File: config.mk
export PLATFORM = asap7
export DESIGN_NAME = calc_entrada_teclado
export DESIGN_NICKNAME = d
export VERILOG_FILES = /design/src/rtl/calc_pkg.sv /design/src/rtl/bcd_acumulador.sv /design/src/rtl/calc_entrada_teclado.sv
export SDC_FILE = /design/constraint.sdc
export NUM_CORES = 1
export LEC_CHECK = 0
export ABC_AREA = 1
export BUFFER_PORTS_ARGS = -buffer_cell BUFx2_ASAP7_75t_R
export CORE_MARGIN = 1
export CORE_UTILIZATION = 45
export CORNER = BC
export CTS_CLUSTER_SIZE = 12
export DETAILED_ROUTE_END_ITERATION = 10
export PLACE_DENSITY = 0.67
export SLEW_MARGIN = 20
export SYNTH_ARGS = -nofsm -noshare
export SYNTH_HDL_FRONTEND = slang
export SYNTH_SLANG_ARGS = --single-unit
File: constraint.sdc
# times in ps, capacitances in fF
create_clock -name clk -period 224 [get_ports clk]
set_input_delay 22.4 -clock clk [delete_from_list [all_inputs] [get_ports clk]]
set_output_delay 22.4 -clock clk [all_outputs]
set_load 10 [all_outputs]
File: src/rtl/calc_pkg.sv
// Shared constants for the calculator key-entry path: key codes, operation and state encodings.
package calc_pkg;

  localparam int DIGITOS_DEF = 10;

  localparam logic [4:0] TECLA_MAX_DIGITO = 5'd9;
  localparam logic [4:0] TECLA_SUMA       = 5'd16;
  localparam logic [4:0] TECLA_RESTA      = 5'd17;
  localparam logic [4:0] TECLA_MULT       = 5'd18;
  localparam logic [4:0] TECLA_DIV        = 5'd19;
  localparam logic [4:0] TECLA_RAIZ       = 5'd20;
  localparam logic [4:0] TECLA_IGUAL      = 5'd21;
  localparam logic [4:0] TECLA_BORRAR     = 5'd22;

  typedef enum logic [1:0] {
    EST_IDLE  = 2'b00,
    EST_ENT_A = 2'b01,
    EST_ENT_B = 2'b10,
    EST_CALC  = 2'b11
  } estado_e;

  typedef enum logic [2:0] {
    OP_SUMA  = 3'b000,
    OP_RESTA = 3'b001,
    OP_MULT  = 3'b010,
    OP_DIV   = 3'b011,
    OP_RAIZ  = 3'b100
  } op_e;

  function automatic op_e op_de_tecla(input logic [4:0] t);
    op_e r;
    case (t)
      TECLA_RESTA: r = OP_RESTA;
      TECLA_MULT:  r = OP_MULT;
      TECLA_DIV:   r = OP_DIV;
      TECLA_RAIZ:  r = OP_RAIZ;
      default:     r = OP_SUMA;
    endcase
    return r;
  endfunction

endpackage

File: src/rtl/bcd_acumulador.sv
// Packed-BCD operand register with a digit counter that ignores leading zeros.
module bcd_acumulador #(
  parameter int DIGITOS = 10,
  parameter int W       = 4 * DIGITOS,
  parameter int CW      = $clog2(DIGITOS + 1)
) (
  input  logic          clk,
  input  logic          rst,
  input  logic          clear,
  input  logic          load,
  input  logic          shift,
  input  logic [3:0]    digito,
  output logic [W-1:0]  valor,
  output logic [CW-1:0] cuenta
);

  logic [W-1:0]  valor_q, valor_d;
  logic [CW-1:0] cuenta_q, cuenta_d;

  always_comb begin
    valor_d  = valor_q;
    cuenta_d = cuenta_q;
    if (clear) begin
      valor_d  = '0;
      cuenta_d = '0;
    end else if (load) begin
      valor_d  = {{(W-4){1'b0}}, digito};
      cuenta_d = (digito != 4'd0) ? CW'(1) : '0;
    end else if (shift && (cuenta_q != CW'(DIGITOS))) begin
      valor_d = {valor_q[W-5:0], digito};
      // A zero shifted into an all-zero register is a leading zero
      if ((valor_q != '0) || (digito != 4'd0))
        cuenta_d = cuenta_q + CW'(1);
    end
  end

  always_ff @(posedge clk) begin
    if (rst) begin
      valor_q  <= '0;
      cuenta_q <= '0;
    end else begin
      valor_q  <= valor_d;
      cuenta_q <= cuenta_d;
    end
  end

  assign valor  = valor_q;
  assign cuenta = cuenta_q;

endmodule

File: src/rtl/calc_entrada_teclado.sv
// Key-entry controller: builds operands A and B, latches the operation, and
// hands off to the arithmetic units with a one-cycle inicio pulse.
module calc_entrada_teclado
  import calc_pkg::*;
#(
  parameter int DIGITOS = DIGITOS_DEF,
  parameter int W       = 4 * DIGITOS
) (
  input  logic         clk,
  input  logic         rst,
  input  logic         tecla_valida,
  input  logic [4:0]   tecla,
  input  logic         DONE,
  output logic [W-1:0] reg_A,
  output logic [W-1:0] reg_B,
  output logic [1:0]   estado,
  output logic [2:0]   OP,
  output logic         inicio,
  output logic         listo
);

  localparam int CW = $clog2(DIGITOS + 1);

  estado_e estado_q, estado_d;
  op_e     op_q, op_d;
  logic    inicio_q, inicio_d;
  logic    listo_q, listo_d;

  logic clr_a, ld_a, sh_a;
  logic clr_b, sh_b;
  logic [CW-1:0] cuenta_a, cuenta_b;

  logic es_digito, es_oper, es_raiz, es_igual, es_borrar;

  assign es_digito = tecla_valida && (tecla <= TECLA_MAX_DIGITO);
  assign es_oper   = tecla_valida && (tecla >= TECLA_SUMA) && (tecla <= TECLA_DIV);
  assign es_raiz   = tecla_valida && (tecla == TECLA_RAIZ);
  assign es_igual  = tecla_valida && (tecla == TECLA_IGUAL);
  assign es_borrar = tecla_valida && (tecla == TECLA_BORRAR);

  always_ff @(posedge clk) begin
    if (rst) estado_q <= EST_IDLE;
    else     estado_q <= estado_d;
  end

  always_comb begin
    estado_d = estado_q;
    if (es_borrar) begin
      estado_d = EST_IDLE;
    end else begin
      case (estado_q)
        EST_IDLE:  if (es_digito) estado_d = EST_ENT_A;
        EST_ENT_A: begin
          if (es_oper)      estado_d = EST_ENT_B;
          else if (es_raiz) estado_d = EST_CALC;
        end
        EST_ENT_B: if (es_igual && (cuenta_b != '0)) estado_d = EST_CALC;
        EST_CALC:  if (listo_q && es_digito) estado_d = EST_ENT_A;
        default:   estado_d = EST_IDLE;
      endcase
    end
  end

  always_comb begin
    clr_a    = 1'b0;
    ld_a     = 1'b0;
    sh_a     = 1'b0;
    clr_b    = 1'b0;
    sh_b     = 1'b0;
    op_d     = op_q;
    inicio_d = 1'b0;
    listo_d  = listo_q;
    if (es_borrar) begin
      clr_a   = 1'b1;
      clr_b   = 1'b1;
      op_d    = OP_SUMA;
      listo_d = 1'b0;
    end else begin
      case (estado_q)
        EST_IDLE: ld_a = es_digito;
        EST_ENT_A: begin
          if (es_digito) begin
            sh_a = 1'b1;
          end else if (es_oper) begin
            op_d  = op_de_tecla(tecla);
            clr_b = 1'b1;
          end else if (es_raiz) begin
            op_d     = OP_RAIZ;
            inicio_d = 1'b1;
          end
        end
        EST_ENT_B: begin
          if (es_digito) begin
            sh_b = 1'b1;
          end else if (es_oper) begin
            op_d = op_de_tecla(tecla);
          end else if (es_igual && (cuenta_b != '0)) begin
            inicio_d = 1'b1;
          end
        end
        EST_CALC: begin
          if (listo_q && es_digito) begin
            ld_a    = 1'b1;
            clr_b   = 1'b1;
            listo_d = 1'b0;
          end else if (DONE && !inicio_q) begin
            // DONE during the inicio cycle cannot belong to this operation
            listo_d = 1'b1;
          end
        end
        default: ;
      endcase
    end
  end

  always_ff @(posedge clk) begin
    if (rst) begin
      op_q     <= OP_SUMA;
      inicio_q <= 1'b0;
      listo_q  <= 1'b0;
    end else begin
      op_q     <= op_d;
      inicio_q <= inicio_d;
      listo_q  <= listo_d;
    end
  end

  bcd_acumulador #(.DIGITOS(DIGITOS), .W(W), .CW(CW)) u_acc_a (
    .clk    (clk),
    .rst    (rst),
    .clear  (clr_a),
    .load   (ld_a),
    .shift  (sh_a),
    .digito (tecla[3:0]),
    .valor  (reg_A),
    .cuenta (cuenta_a)
  );

  bcd_acumulador #(.DIGITOS(DIGITOS), .W(W), .CW(CW)) u_acc_b (
    .clk    (clk),
    .rst    (rst),
    .clear  (clr_b),
    .load   (1'b0),
    .shift  (sh_b),
    .digito (tecla[3:0]),
    .valor  (reg_B),
    .cuenta (cuenta_b)
  );

  assign estado = estado_q;
  assign OP     = op_q;
  assign inicio = inicio_q;
  assign listo  = listo_q;

endmodule
==> impl_results.md, run 1 <==
- Actual slew at the worst max-slew pin: 60.5 ps
- GRT Total Usage: 7.45%
- Clk pwr share: between 20% and 30%
- Clk_skew: 3.38 ps
- Die Y: 15.0 µm
- Post-route cell area: slightly below 90 µm²
- Avg WL per Cell: 1.57 µm
- Synth Instances: 659
- Post-DRT Antenna Nets: 0
- Vias in the first global route: 5038
- Switching share of total power: 28.6%
- Die Width: 15.0 µm
- CTS buffer count: 9
- Worst-case vdd ir drop: 4.19 mV
- Final Slew Violations: 0
- Total die area: 226 µm²
- Clock buffer depth: 2
- Layout cell share with drive strength beyond 1: 36.7%
- Final period util: 90.6%
- GRT overflow: 0
- Commonest cells after routing, fill and taps aside: NOR2x1 (110), INVx1 (105), BUFx2 (102)
- Critical path class: reg -> reg
- Synth Register Bits: 95
- M3 wire length: 636 µm
- # DRC: 0
- CTS sink count: 95
- Post-DP HPWL: 1060 µm
- Status: complete, no violations
- Vias: 5166
- Max cap viols: 0
- CTS clk-pin slew, worst paths: around 19 ps
- Buffers on Ports: 95
- Most common library cell in the layout ignoring fill and taps: NOR2x1
- Dpl cell area: 85.0 µm²
- Top-level port count: 96
- Starting Density: 45.4%
- Iter 0 DRT Violations: slightly below 70
- Drt total wl: about 1300 µm
- H-tree levels: 3
- YS warnings: 1
- Multi-input gate area: 40.8 µm²
- Top routing layer used: M5
- Layout area overhead: 13.0%
- Core box area: 169 µm²
- CTS tree: done
- Synthesized cell area: 76.6 µm²
- Initial DRT Pass Iterations: 3
- Wl on M2: between 500 and 600 µm
- HP Class: in -> reg
- Final setup violation count: 0
- Via/cell ratio: 6.02
- Crit start category: flop
- Leakage: 58.1 nW
- Worst-Skew Late Latency: about 49 ps
- Psw: 0.332 mW
- Library cells used by synthesis: 27
- Storage cell area: between 20 and 30 µm²
- Fmax achieved: 4930 MHz
- Fill cells: 936
- Power per cell area: 13400 mW/mm²
- CP required: 272 ps
- Ant. Diodes: 0
- First-pass GRT wire length: 2250 µm
- # rows: 48
- Worst rel slew slack: 81.1%
- Seq pwr share: 56.8%
- Avg Inst Size Synth: roughly 0.12 µm²
- Postcts setup bufs: 0
- Nets: 768
- Crit end category: flop
- RSZ-0062 raised after global routing: no
- Total nets after synthesis: 668
- CP Max Fanout: 40
- CP arrival: 251 ps
- Combinational Power Share: 14.6%
- Seq/Total Area, Yosys: a little over a third
- Pint: between 0.8 and 0.9 mW
- Post-layout min period: 203 ps
- Final Hold Vio Count: 0
- Gpl congestion: 0.531
- Largest net degree at the start of global routing: 41
- WHS Path Cells: 4
- Fin Setup TNS: 0 ps
- WL M4: around 85 µm
- Path depth of the worst reg2reg path: 8
- Root buffer cell: BUFx4
-- timing repair --
action                                 in CTS  in global routing
hold buffers                                4                  0
gates resized for setup                     0                  0
endpoints found under the hold margin       4                  0
-- stage by stage --
step           cells  total power [mW]  worst slack (ps)  util [%]  hold slack [ps]
6_report         858              1.16              21.0      51.3             3.70
5_1_grt          858              1.19              16.3      51.3             1.38
4_1_cts          858              1.17              24.6      51.3             1.71
3_5_place_dp     840             0.853              19.3      50.4             36.6
3_3_place_gp     840             0.852              21.0      50.4             36.2
2_1_floorplan    659             0.829              7.57         -             25.0
-- kinds of logic after synthesis --
kind of cell | after synthesis | share of synthesized area, %
buffers and inverters | 139 | 10.8
and+or+nand+nor | 302 | 36.4
xor gates and xnor gates | 5 | 1.05
DFF | 95 | 36.1
AOI/OAI and AO/OA | 118 | 15.6
-- cell usage after synthesis --
cell / instances / area (µm²)
NAND2x1: 71 / 6.21
BUFx3: 5 / 0.437
AND3x1: 4 / 0.350
INVx1: 105 / 4.59
OAI21x1: 14 / 1.63
NAND3x1: 7 / 1.12
NOR2x1: 110 / 9.62
BUFx4f: 2 / 0.233
XOR2x2: 4 / 0.642
INVx3: 2 / 0.146
DFFHQNx1: 95 / 27.7
OR4x1: 3 / 0.306
XNOR2x2: 1 / 0.160
BUFx6f: 8 / 1.17
NOR2x2: 3 / 0.437
OA211x2: 3 / 0.350
AND4x1: 6 / 0.612
AOI21x1: 17 / 1.98
BUFx12f: 3 / 0.787
NOR3x1: 8 / 1.28
AND2x2: 89 / 7.79
BUFx2: 8 / 0.583
AOI22x1: 1 / 0.146
AO21x1: 43 / 3.76
INVx2: 6 / 0.350
OA21x2: 40 / 4.08
NAND2x2: 1 / 0.146
-- sequential cells by signal (all words and copies together) (netlist names) --
signal / flops
u_acc_b.cuenta: 4
inicio: 1
u_acc_a.valor: 40
OP: 3
u_acc_a.cuenta: 4
u_acc_b.valor: 40
estado: 2
listo: 1
-- power by group through the flow --
| stage | sequential (mW) | clock, mW | combinational, mW |
|---|---|---|---|
| after floorplan | 0.684 | 0 | 0.145 |
| after global placement | 0.685 | 0 | 0.167 |
| after detailed placement | 0.685 | 0 | 0.168 |
| after CTS | 0.659 | 0.338 | 0.171 |
| after global routing | 0.659 | 0.356 | 0.178 |
| final | 0.659 | 0.331 | 0.169 |
-- worst paths after layout --
check                         start           endpoint  slack (ps)
hold / removal             tecla[2]   u_acc_a.valor[2]           4
setup / recovery          estado[0]  u_acc_a.valor[28]          21
setup reg to reg          estado[0]  u_acc_a.valor[28]          21
hold reg to reg   u_acc_a.cuenta[2]  u_acc_a.cuenta[2]          37
-- final cells by class --
type	instances	area share (%)
multi-input combinational	425	47.1
sequential	95	32.0
clock inverter	1	0.0842
clock buffer	13	1.45
inverter	113	5.88
timing repair buffer	115	10.3
tap	96	3.23
-- per-layer routing --
metal / vias to the layer above / track usage [%]
M5: 0 / 2.25
M6: 0 / 0
M3: 210 / 14.6
M4: 65 / 2.37
M7: - / 0
M1: 2197 / -
M2: 2694 / 17.1
-- worst max-delay path, stage by stage (launching register included) --
cell      delay [ps]
DFFHQNx1          51
INVx2              9
NAND2x1           17
INVx2             16
NAND3x2           22
BUFx6f            28
NOR2x1            13
AO21x1            17
AND2x2            15
No activity file was read; power rests on OpenSTA's default activity.
==> run 2: changes to the inputs <==
--- a/config.mk
+++ b/config.mk
@@ -7,7 +7,6 @@
 export LEC_CHECK = 0
 export ABC_AREA = 1
 export BUFFER_PORTS_ARGS = -buffer_cell BUFx2_ASAP7_75t_R
-export CORE_MARGIN = 1
 export CORE_UTILIZATION = 45
 export CORNER = BC
 export CTS_CLUSTER_SIZE = 12
==> constraint.sdc (replaced) <==
# times in ps, capacitances in fF
create_clock -name clk -period 224 [get_ports clk]
set_input_delay 11.2 -clock clk [delete_from_list [all_inputs] [get_ports clk]]
set_output_delay 11.2 -clock clk [all_outputs]
set_load 10 [all_outputs]
==> impl_results.md, run 2 (synthesized netlist as in run 1, its figures left out) <==
- Status: complete, no violations
- Nets: 773 (+0.65%)
- Resized cells post-CTS: 0 (unchanged)
- Gpl congestion: 0.529 (-0.40%)
- Worst rel slew slack: 82.0% (+0.89 points)
- Post-layout min period: 209 ps (+5.59 ps)
- HP Class: in -> reg
- Crit start category: flop
- Final setup violation count: 0 (unchanged)
- Worst-Skew Late Latency: 49 ps (about the same)
- CP cell instances: AND2x2, NAND3x1, OAI21x1, INVx3, NAND2x2, INVx3, OAI21x1, BUFx2, AOI21x1, BUFx2
- Max cap viols: 0 (unchanged)
- Die Width: 15.0 µm (unchanged)
- Worst setup margin: 15.5 ps (-5.59 ps)
- GRT Total Usage: 7.52% (+0.068 points)
- Clock buffer depth: 2 (unchanged)
- Buffers on Ports: 95 (unchanged)
- Post-DP HPWL: 1060 µm (+0.13%)
- Most common library cell in the layout ignoring fill and taps: NOR2x1
- Root buffer cell: BUFx4
- CP required: 265 ps (-7 ps)
- # rows: 48 (unchanged)
- CTS buffer count: 9 (unchanged)
- Starting Density: 45.4% (unchanged)
- Vias in the first global route: 5092 (+1.1%)
- Largest net degree at the start of global routing: 41 (unchanged)
- # DRC: 0 (unchanged)
- Fmax achieved: 4800 MHz (-2.7%)
- Drt total wl: 1360 µm (+0.59%)
- Core box area: 169 µm² (unchanged)
- Critical Path Start: estado[0]
- Final Slew Violations: 0 (unchanged)
- CTS clk-pin slew, worst paths: 20 ps (about the same)
- Worst Path Buf+Inv: 4 (+1)
- Critical path class: reg -> reg
- Actual slew at the worst max-slew pin: 57.7 ps (-2.86 ps)
- CP arrival: 249 ps (-2 ps)
- Top-level port count: 96 (unchanged)
- CTS sink count: 95 (unchanged)
- Min-delay src: tecla[3]
- Hold Worst Slack: 2.90 ps (-0.805 ps)
- Avg WL per Cell: 1.57 µm (-0.10%)
- Worst-case vdd ir drop: 3.77 mV (-10%)
- Final period util: 93.1% (+2.5 points)
- Final Hold Vio Count: 0 (unchanged)
- Clk_skew: 4.09 ps (+0.709 ps)
- Layout area overhead: 13.9%
- Leakage: 58.6 nW (+0.89%)
- Die Y: 15.0 µm (unchanged)
- Total die area: 226 µm² (unchanged)
- Place WS: 19.0 ps (-0.319 ps)
- Vias: 5134 (-0.62%)
- Initial DRT Pass Iterations: 3 (unchanged)
- Slowest Stage Delay on Critical Path: 51 ps (about the same)
- RSZ-0062 raised after global routing: no
- CTS tree: done
- H-tree levels: 3 (unchanged)
- Commonest cells after routing, fill and taps aside: NOR2x1 (110), BUFx2 (107), INVx1 (105)
- Iter 0 DRT Violations: 95 (+38%)
- First-pass GRT wire length: 2260 µm (+0.53%)
- Via/cell ratio: 5.94 (-1.3%)
- Post-DRT Antenna Nets: 0 (unchanged)
- Critical path's top delay family: buffers and inverters
- Layout cell share with drive strength beyond 1: 37.2% (+0.49 points)
- Fin Setup TNS: 0 ps (unchanged)
- GRT overflow: 0 (unchanged)
- Crit end category: flop
- Max stage delay cell, worst path: DFFHQNx1
- Power per cell area: 13700 mW/mm² (+2.5%)
- Ant. Diodes: 0 (unchanged)
- Worst flop-to-flop path startpoint: estado[0]
- CP Max Fanout: 7 (-83%)
## run 2: changes by cell type in the layout (fill, tap and decap cells not counted)
cell    change
BUFx6f      +1
BUFx12      +1
INVx5       +1
BUFx3       -2
BUFx2       +5
## run 2: report_power, final
group	total (mW)	leakage [nW]	switching, mW	internal (mW)
logic	0.172	41.8	0.117	0.0548
clock network	0.367	1.22	0.212	0.154
registers	0.660	15.7	0.0110	0.648
total	1.20	58.6	0.340	0.858
## run 2: tightest hold or removal path, stage by stage
cell and delay [ps]:
BUFx2 10, BUFx2 16, INVx2 7, AO21x1 13, AOI21x1 5
## run 2: worst paths after layout
kind,end,slack [ps],cells after the start
worst max-delay path,u_acc_a.valor[0],15,10
worst min-delay path,u_acc_a.valor[3],3,5
worst max register to register,u_acc_a.valor[0],15,10
worst min register to register,u_acc_a.cuenta[2],37,1
## run 2: stage by stage
step	std cells	instance area, µm²	total power, mW	util (%)
after floorplan	659	76.6	0.829	-
after global placement	839	85.0	0.852	50.4
after CTS	864	87.3	1.21	51.7
after global routing	864	87.3	1.23	51.7
final	864	87.3	1.20	51.7
after detailed placement	839	85.0	0.854	50.4
## run 2: what timing repair did
action | CTS | global route
hold buffers | 10 | 0
hold endpoints to repair | 11 | 0
setup buffers | 0 | 0
## run 2: final cells by class
| type | count | area [µm²] |
|---|---|---|
| well taps | 96 | 2.80 |
| inverters | 113 | 5.09 |
| fillers | 934 | 81.4 |
| repair buffers | 120 | 9.32 |
| clock buffers | 13 | 1.41 |
| flip-flops and latches | 95 | 27.7 |
| clock inverters | 2 | 0.175 |
| multi-input cells | 425 | 40.8 |
## run 2: layer usage
metal / vias up / GRT usage, % / share of wire (%) / wire (µm)
M3: 172 / 14.5 / 47 / 636
M7: - / 0 / 0 / 0
M2: 2684 / 17.2 / 43 / 583
M4: 70 / 2.40 / 6.3 / 85
M6: 0 / 0 / 0 / 0
M5: 0 / 2.66 / 3.7 / 50
M1: 2208 / - / - / -
==> run 3: changes to the inputs <==
--- a/config.mk
+++ b/config.mk
@@ -5,13 +5,12 @@
 export SDC_FILE = /design/constraint.sdc
 export NUM_CORES = 1
 export LEC_CHECK = 0
-export ABC_AREA = 1
 export BUFFER_PORTS_ARGS = -buffer_cell BUFx2_ASAP7_75t_R
 export CORE_UTILIZATION = 45
 export CORNER = BC
 export CTS_CLUSTER_SIZE = 12
 export DETAILED_ROUTE_END_ITERATION = 10
-export PLACE_DENSITY = 0.67
+export PLACE_DENSITY = 0.68
 export SLEW_MARGIN = 20
 export SYNTH_ARGS = -nofsm -noshare
 export SYNTH_HDL_FRONTEND = slang
==> impl_results.md, run 3 <==
- Status: complete, no violations
- Total power: 1.18 mW (-1.9%)
- Synth Register Bits: 95 (unchanged)
- Post-DRT Antenna Nets: 0 (unchanged)
- Total die area: 191 µm² (-16%)
- Worst-case vdd ir drop: 4.55 mV (+21%)
- Commonest cells after routing, fill and taps aside: BUFx2 (110), INVx1 (97), DFFHQNx1 (95)
- Starting Density: 46.0% (+0.56 points)
- Seq/Total Area, Yosys: 44.1% (+7.9 points)
- First-pass GRT wire length: 2010 µm (-11%)
- Worst rel slew slack: 70.7% (-11 points)
- Total nets after synthesis: 500 (-25%)
- Top cells by count, synth: INVx1 (97), DFFHQNx1 (95), NAND2x1 (88), OA211x2 (87), AND4x1 (20)
- Post-layout util: 54.4% (+2.7 points)
- # DRC: 0 (unchanged)
- Vias: 4702 (-8.4%)
- Most common library cell in the layout ignoring fill and taps: BUFx2
- H-tree levels: 3 (unchanged)
- Leakage: 53.7 nW (-8.4%)
- Place WS: 14.1 ps (-4.90 ps)
- Path depth of the worst reg2reg path: 4 (-6)
- Area leader, netlist: DFFHQNx1
- Core box area: 137 µm² (-19%)
- Dpl cell area: 71.6 µm² (-16%)
- GRT Total Usage: 8.10% (+0.58 points)
- Nets: 604 (-22%)
- R2r setup slk: 6 ps (-10 ps)
- Fmax achieved: 4580 MHz (-4.4%)
- CTS tree: done
- Buffers on Ports: 95 (unchanged)
- CTS clk-pin slew, worst paths: 21 ps (about the same)
- Gpl congestion: 0.559 (+5.6%)
- Avg Inst Size Synth: 0.128 µm² (+10%)
- Power per cell area: 15800 mW/mm² (+15%)
- Ranking of synthesized cells by area: DFFHQNx1 (44%), OA211x2 (16%), NAND2x1 (12%), INVx1 (6.7%), AND4x1 (3.2%)
- CP arrival: 259 ps (+9 ps)
- Primary FF master, synth: DFFHQNx1
- CP required: 265 ps (about the same)
- Clock buffer depth: 2 (unchanged)
- Synth Instances: 491 (-25%)
- Fill cells: 742 (-21%)
- Non-Filler Instances: 685 (-21%)
- Post-synth top area share: 44.1% (+7.9 points)
- Post-layout min period: 218 ps (+9.56 ps)
- Actual slew at the worst max-slew pin: 93.7 ps (+36.1 ps)
- Worst setup margin: 5.89 ps (-9.56 ps)
- Final Slew Violations: 0 (unchanged)
- Clk_skew: 3.88 ps (-0.215 ps)
- Root buffer cell: BUFx4
- Largest net degree at the start of global routing: 73 (+78%)
- Multi-input gate area: 28.1 µm² (-31%)
- Post-DP HPWL: 937 µm (-12%)
- Final period util: 97.4% (+4.3 points)
- Hold Path End: OP[1]
- Library cells used by synthesis: 29 (+7.4%)
- GRT overflow: 0 (unchanged)
- HP Class: in -> reg
- Cells after DPL: 657 (-22%)
- Iter 0 DRT Violations: 88 (-7.4%)
- Die Width: 13.8 µm (-8.2%)
- Resized cells post-CTS: 0 (unchanged)
- Post-synth ARST share: 0% (unchanged)
- Vias in the first global route: 4315 (-15%)
- RSZ-0062 raised after global routing: no
- Hold Worst Slack: 4.64 ps (+1.74 ps)
- Layout cell share with drive strength beyond 1: 42.2% (+5.0 points)
- Ant. Diodes: 0 (unchanged)
- Synthesized cell area: 62.9 µm² (-18%)
- Layout area overhead: 18.3%
- Initial DRT Pass Iterations: 2 (-1)
- Storage cell area: 27.7 µm² (unchanged)
- Avg WL per Cell: 1.88 µm (+20%)
- Final Hold Vio Count: 0 (unchanged)
- Fin Setup TNS: 0 ps (unchanged)
- Crit end category: flop
- Reg-to-Reg End: u_acc_a.valor[32]
- Top-level port count: 96 (unchanged)
- # rows: 43 (-10%)
- WHS Path Cells: 4 (-1)
- Die Y: 13.8 µm (-8.2%)
- Via/cell ratio: 6.86 (+16%)
- CTS buffer count: 9 (unchanged)
- Final setup violation count: 0 (unchanged)
- Cell with the most instances after synthesis: INVx1
- YS warnings: 1 (unchanged)
- Worst-Skew Late Latency: 50 ps (about the same)
- Drt total wl: 1290 µm (-5.1%)
- Min-delay src: tecla[1]
- Worst flop-to-flop path startpoint: estado[1]
- Max cap viols: 0 (unchanged)
- CP Max Fanout: 72 (+65)
- Post-route cell area: 74.4 µm² (-15%)
- Critical path class: reg -> reg
- Crit start category: flop
- CTS sink count: 95 (unchanged)
## run 3: repair_timing
item | in CTS | in global routing
endpoints found under the hold margin | 11 | 2
hold buffers | 12 | 1
setup endpoints to repair | 0 | 0
setup buffers | 0 | 0
## run 3: final cells by class
class	count	share of cell area [%]
inverter	99	5.90
tap	86	3.37
clock buffer	14	2.33
clock inverter	1	0.137
timing repair buffer	123	13.3
multi-input combinational	267	37.7
sequential	95	37.2
## run 3: cell families (layout without fill, tap and decap cells)
kind of cell | count (synthesis) | in the layout | share of synthesized area [%]
AO/OA/AOI/OAI | 111 | 111 | 21.0
buffers and inverters | 129 | 237 | 11.5
XOR/XNOR | 3 | 3 | 0.765
flip-flops | 95 | 95 | 44.1
AND/OR/NAND/NOR | 153 | 153 | 22.6
## run 3: metal layers
metal / up-vias / wire length, µm / GRT usage (%) / part of all wire, %
M2: 2504 / 508 / 18.0 / 40
M6: 0 / 0 / 0 / 0
M5: 2 / 42 / 2.56 / 3.3
M7: - / 0 / 0 / 0
M3: 284 / 607 / 15.4 / 47
M4: 61 / 128 / 3.73 / 10
M1: 1851 / - / - / -
## run 3: worst max path at each step
stage	startpoint	endpoint	slack, ps
2_1_floorplan	estado[1]	u_acc_b.valor[32]	19
3_3_place_gp	estado[1]	u_acc_b.valor[23]	18
3_5_place_dp	u_acc_b.valor[1]	u_acc_b.cuenta[1]	14
4_1_cts	u_acc_b.valor[1]	u_acc_b.cuenta[1]	16
5_1_grt	estado[1]	u_acc_b.valor[36]	8
6_report	estado[1]	u_acc_a.valor[32]	6
## run 3: worst max-delay path, stage by stage, from the launching register on
cell and delay (ps):
DFFHQNx1 60, AND2x2 30, AND3x2 30, BUFx24 26
OA211x2 32
## run 3: power by group
part           internal (mW)  switching (mW)  total [mW]  leakage (nW)
clock                  0.192           0.215       0.406          1.48
combinational         0.0428          0.0711       0.114          36.6
sequential             0.646         0.00887       0.655          15.7
total                  0.881           0.295        1.18          53.7
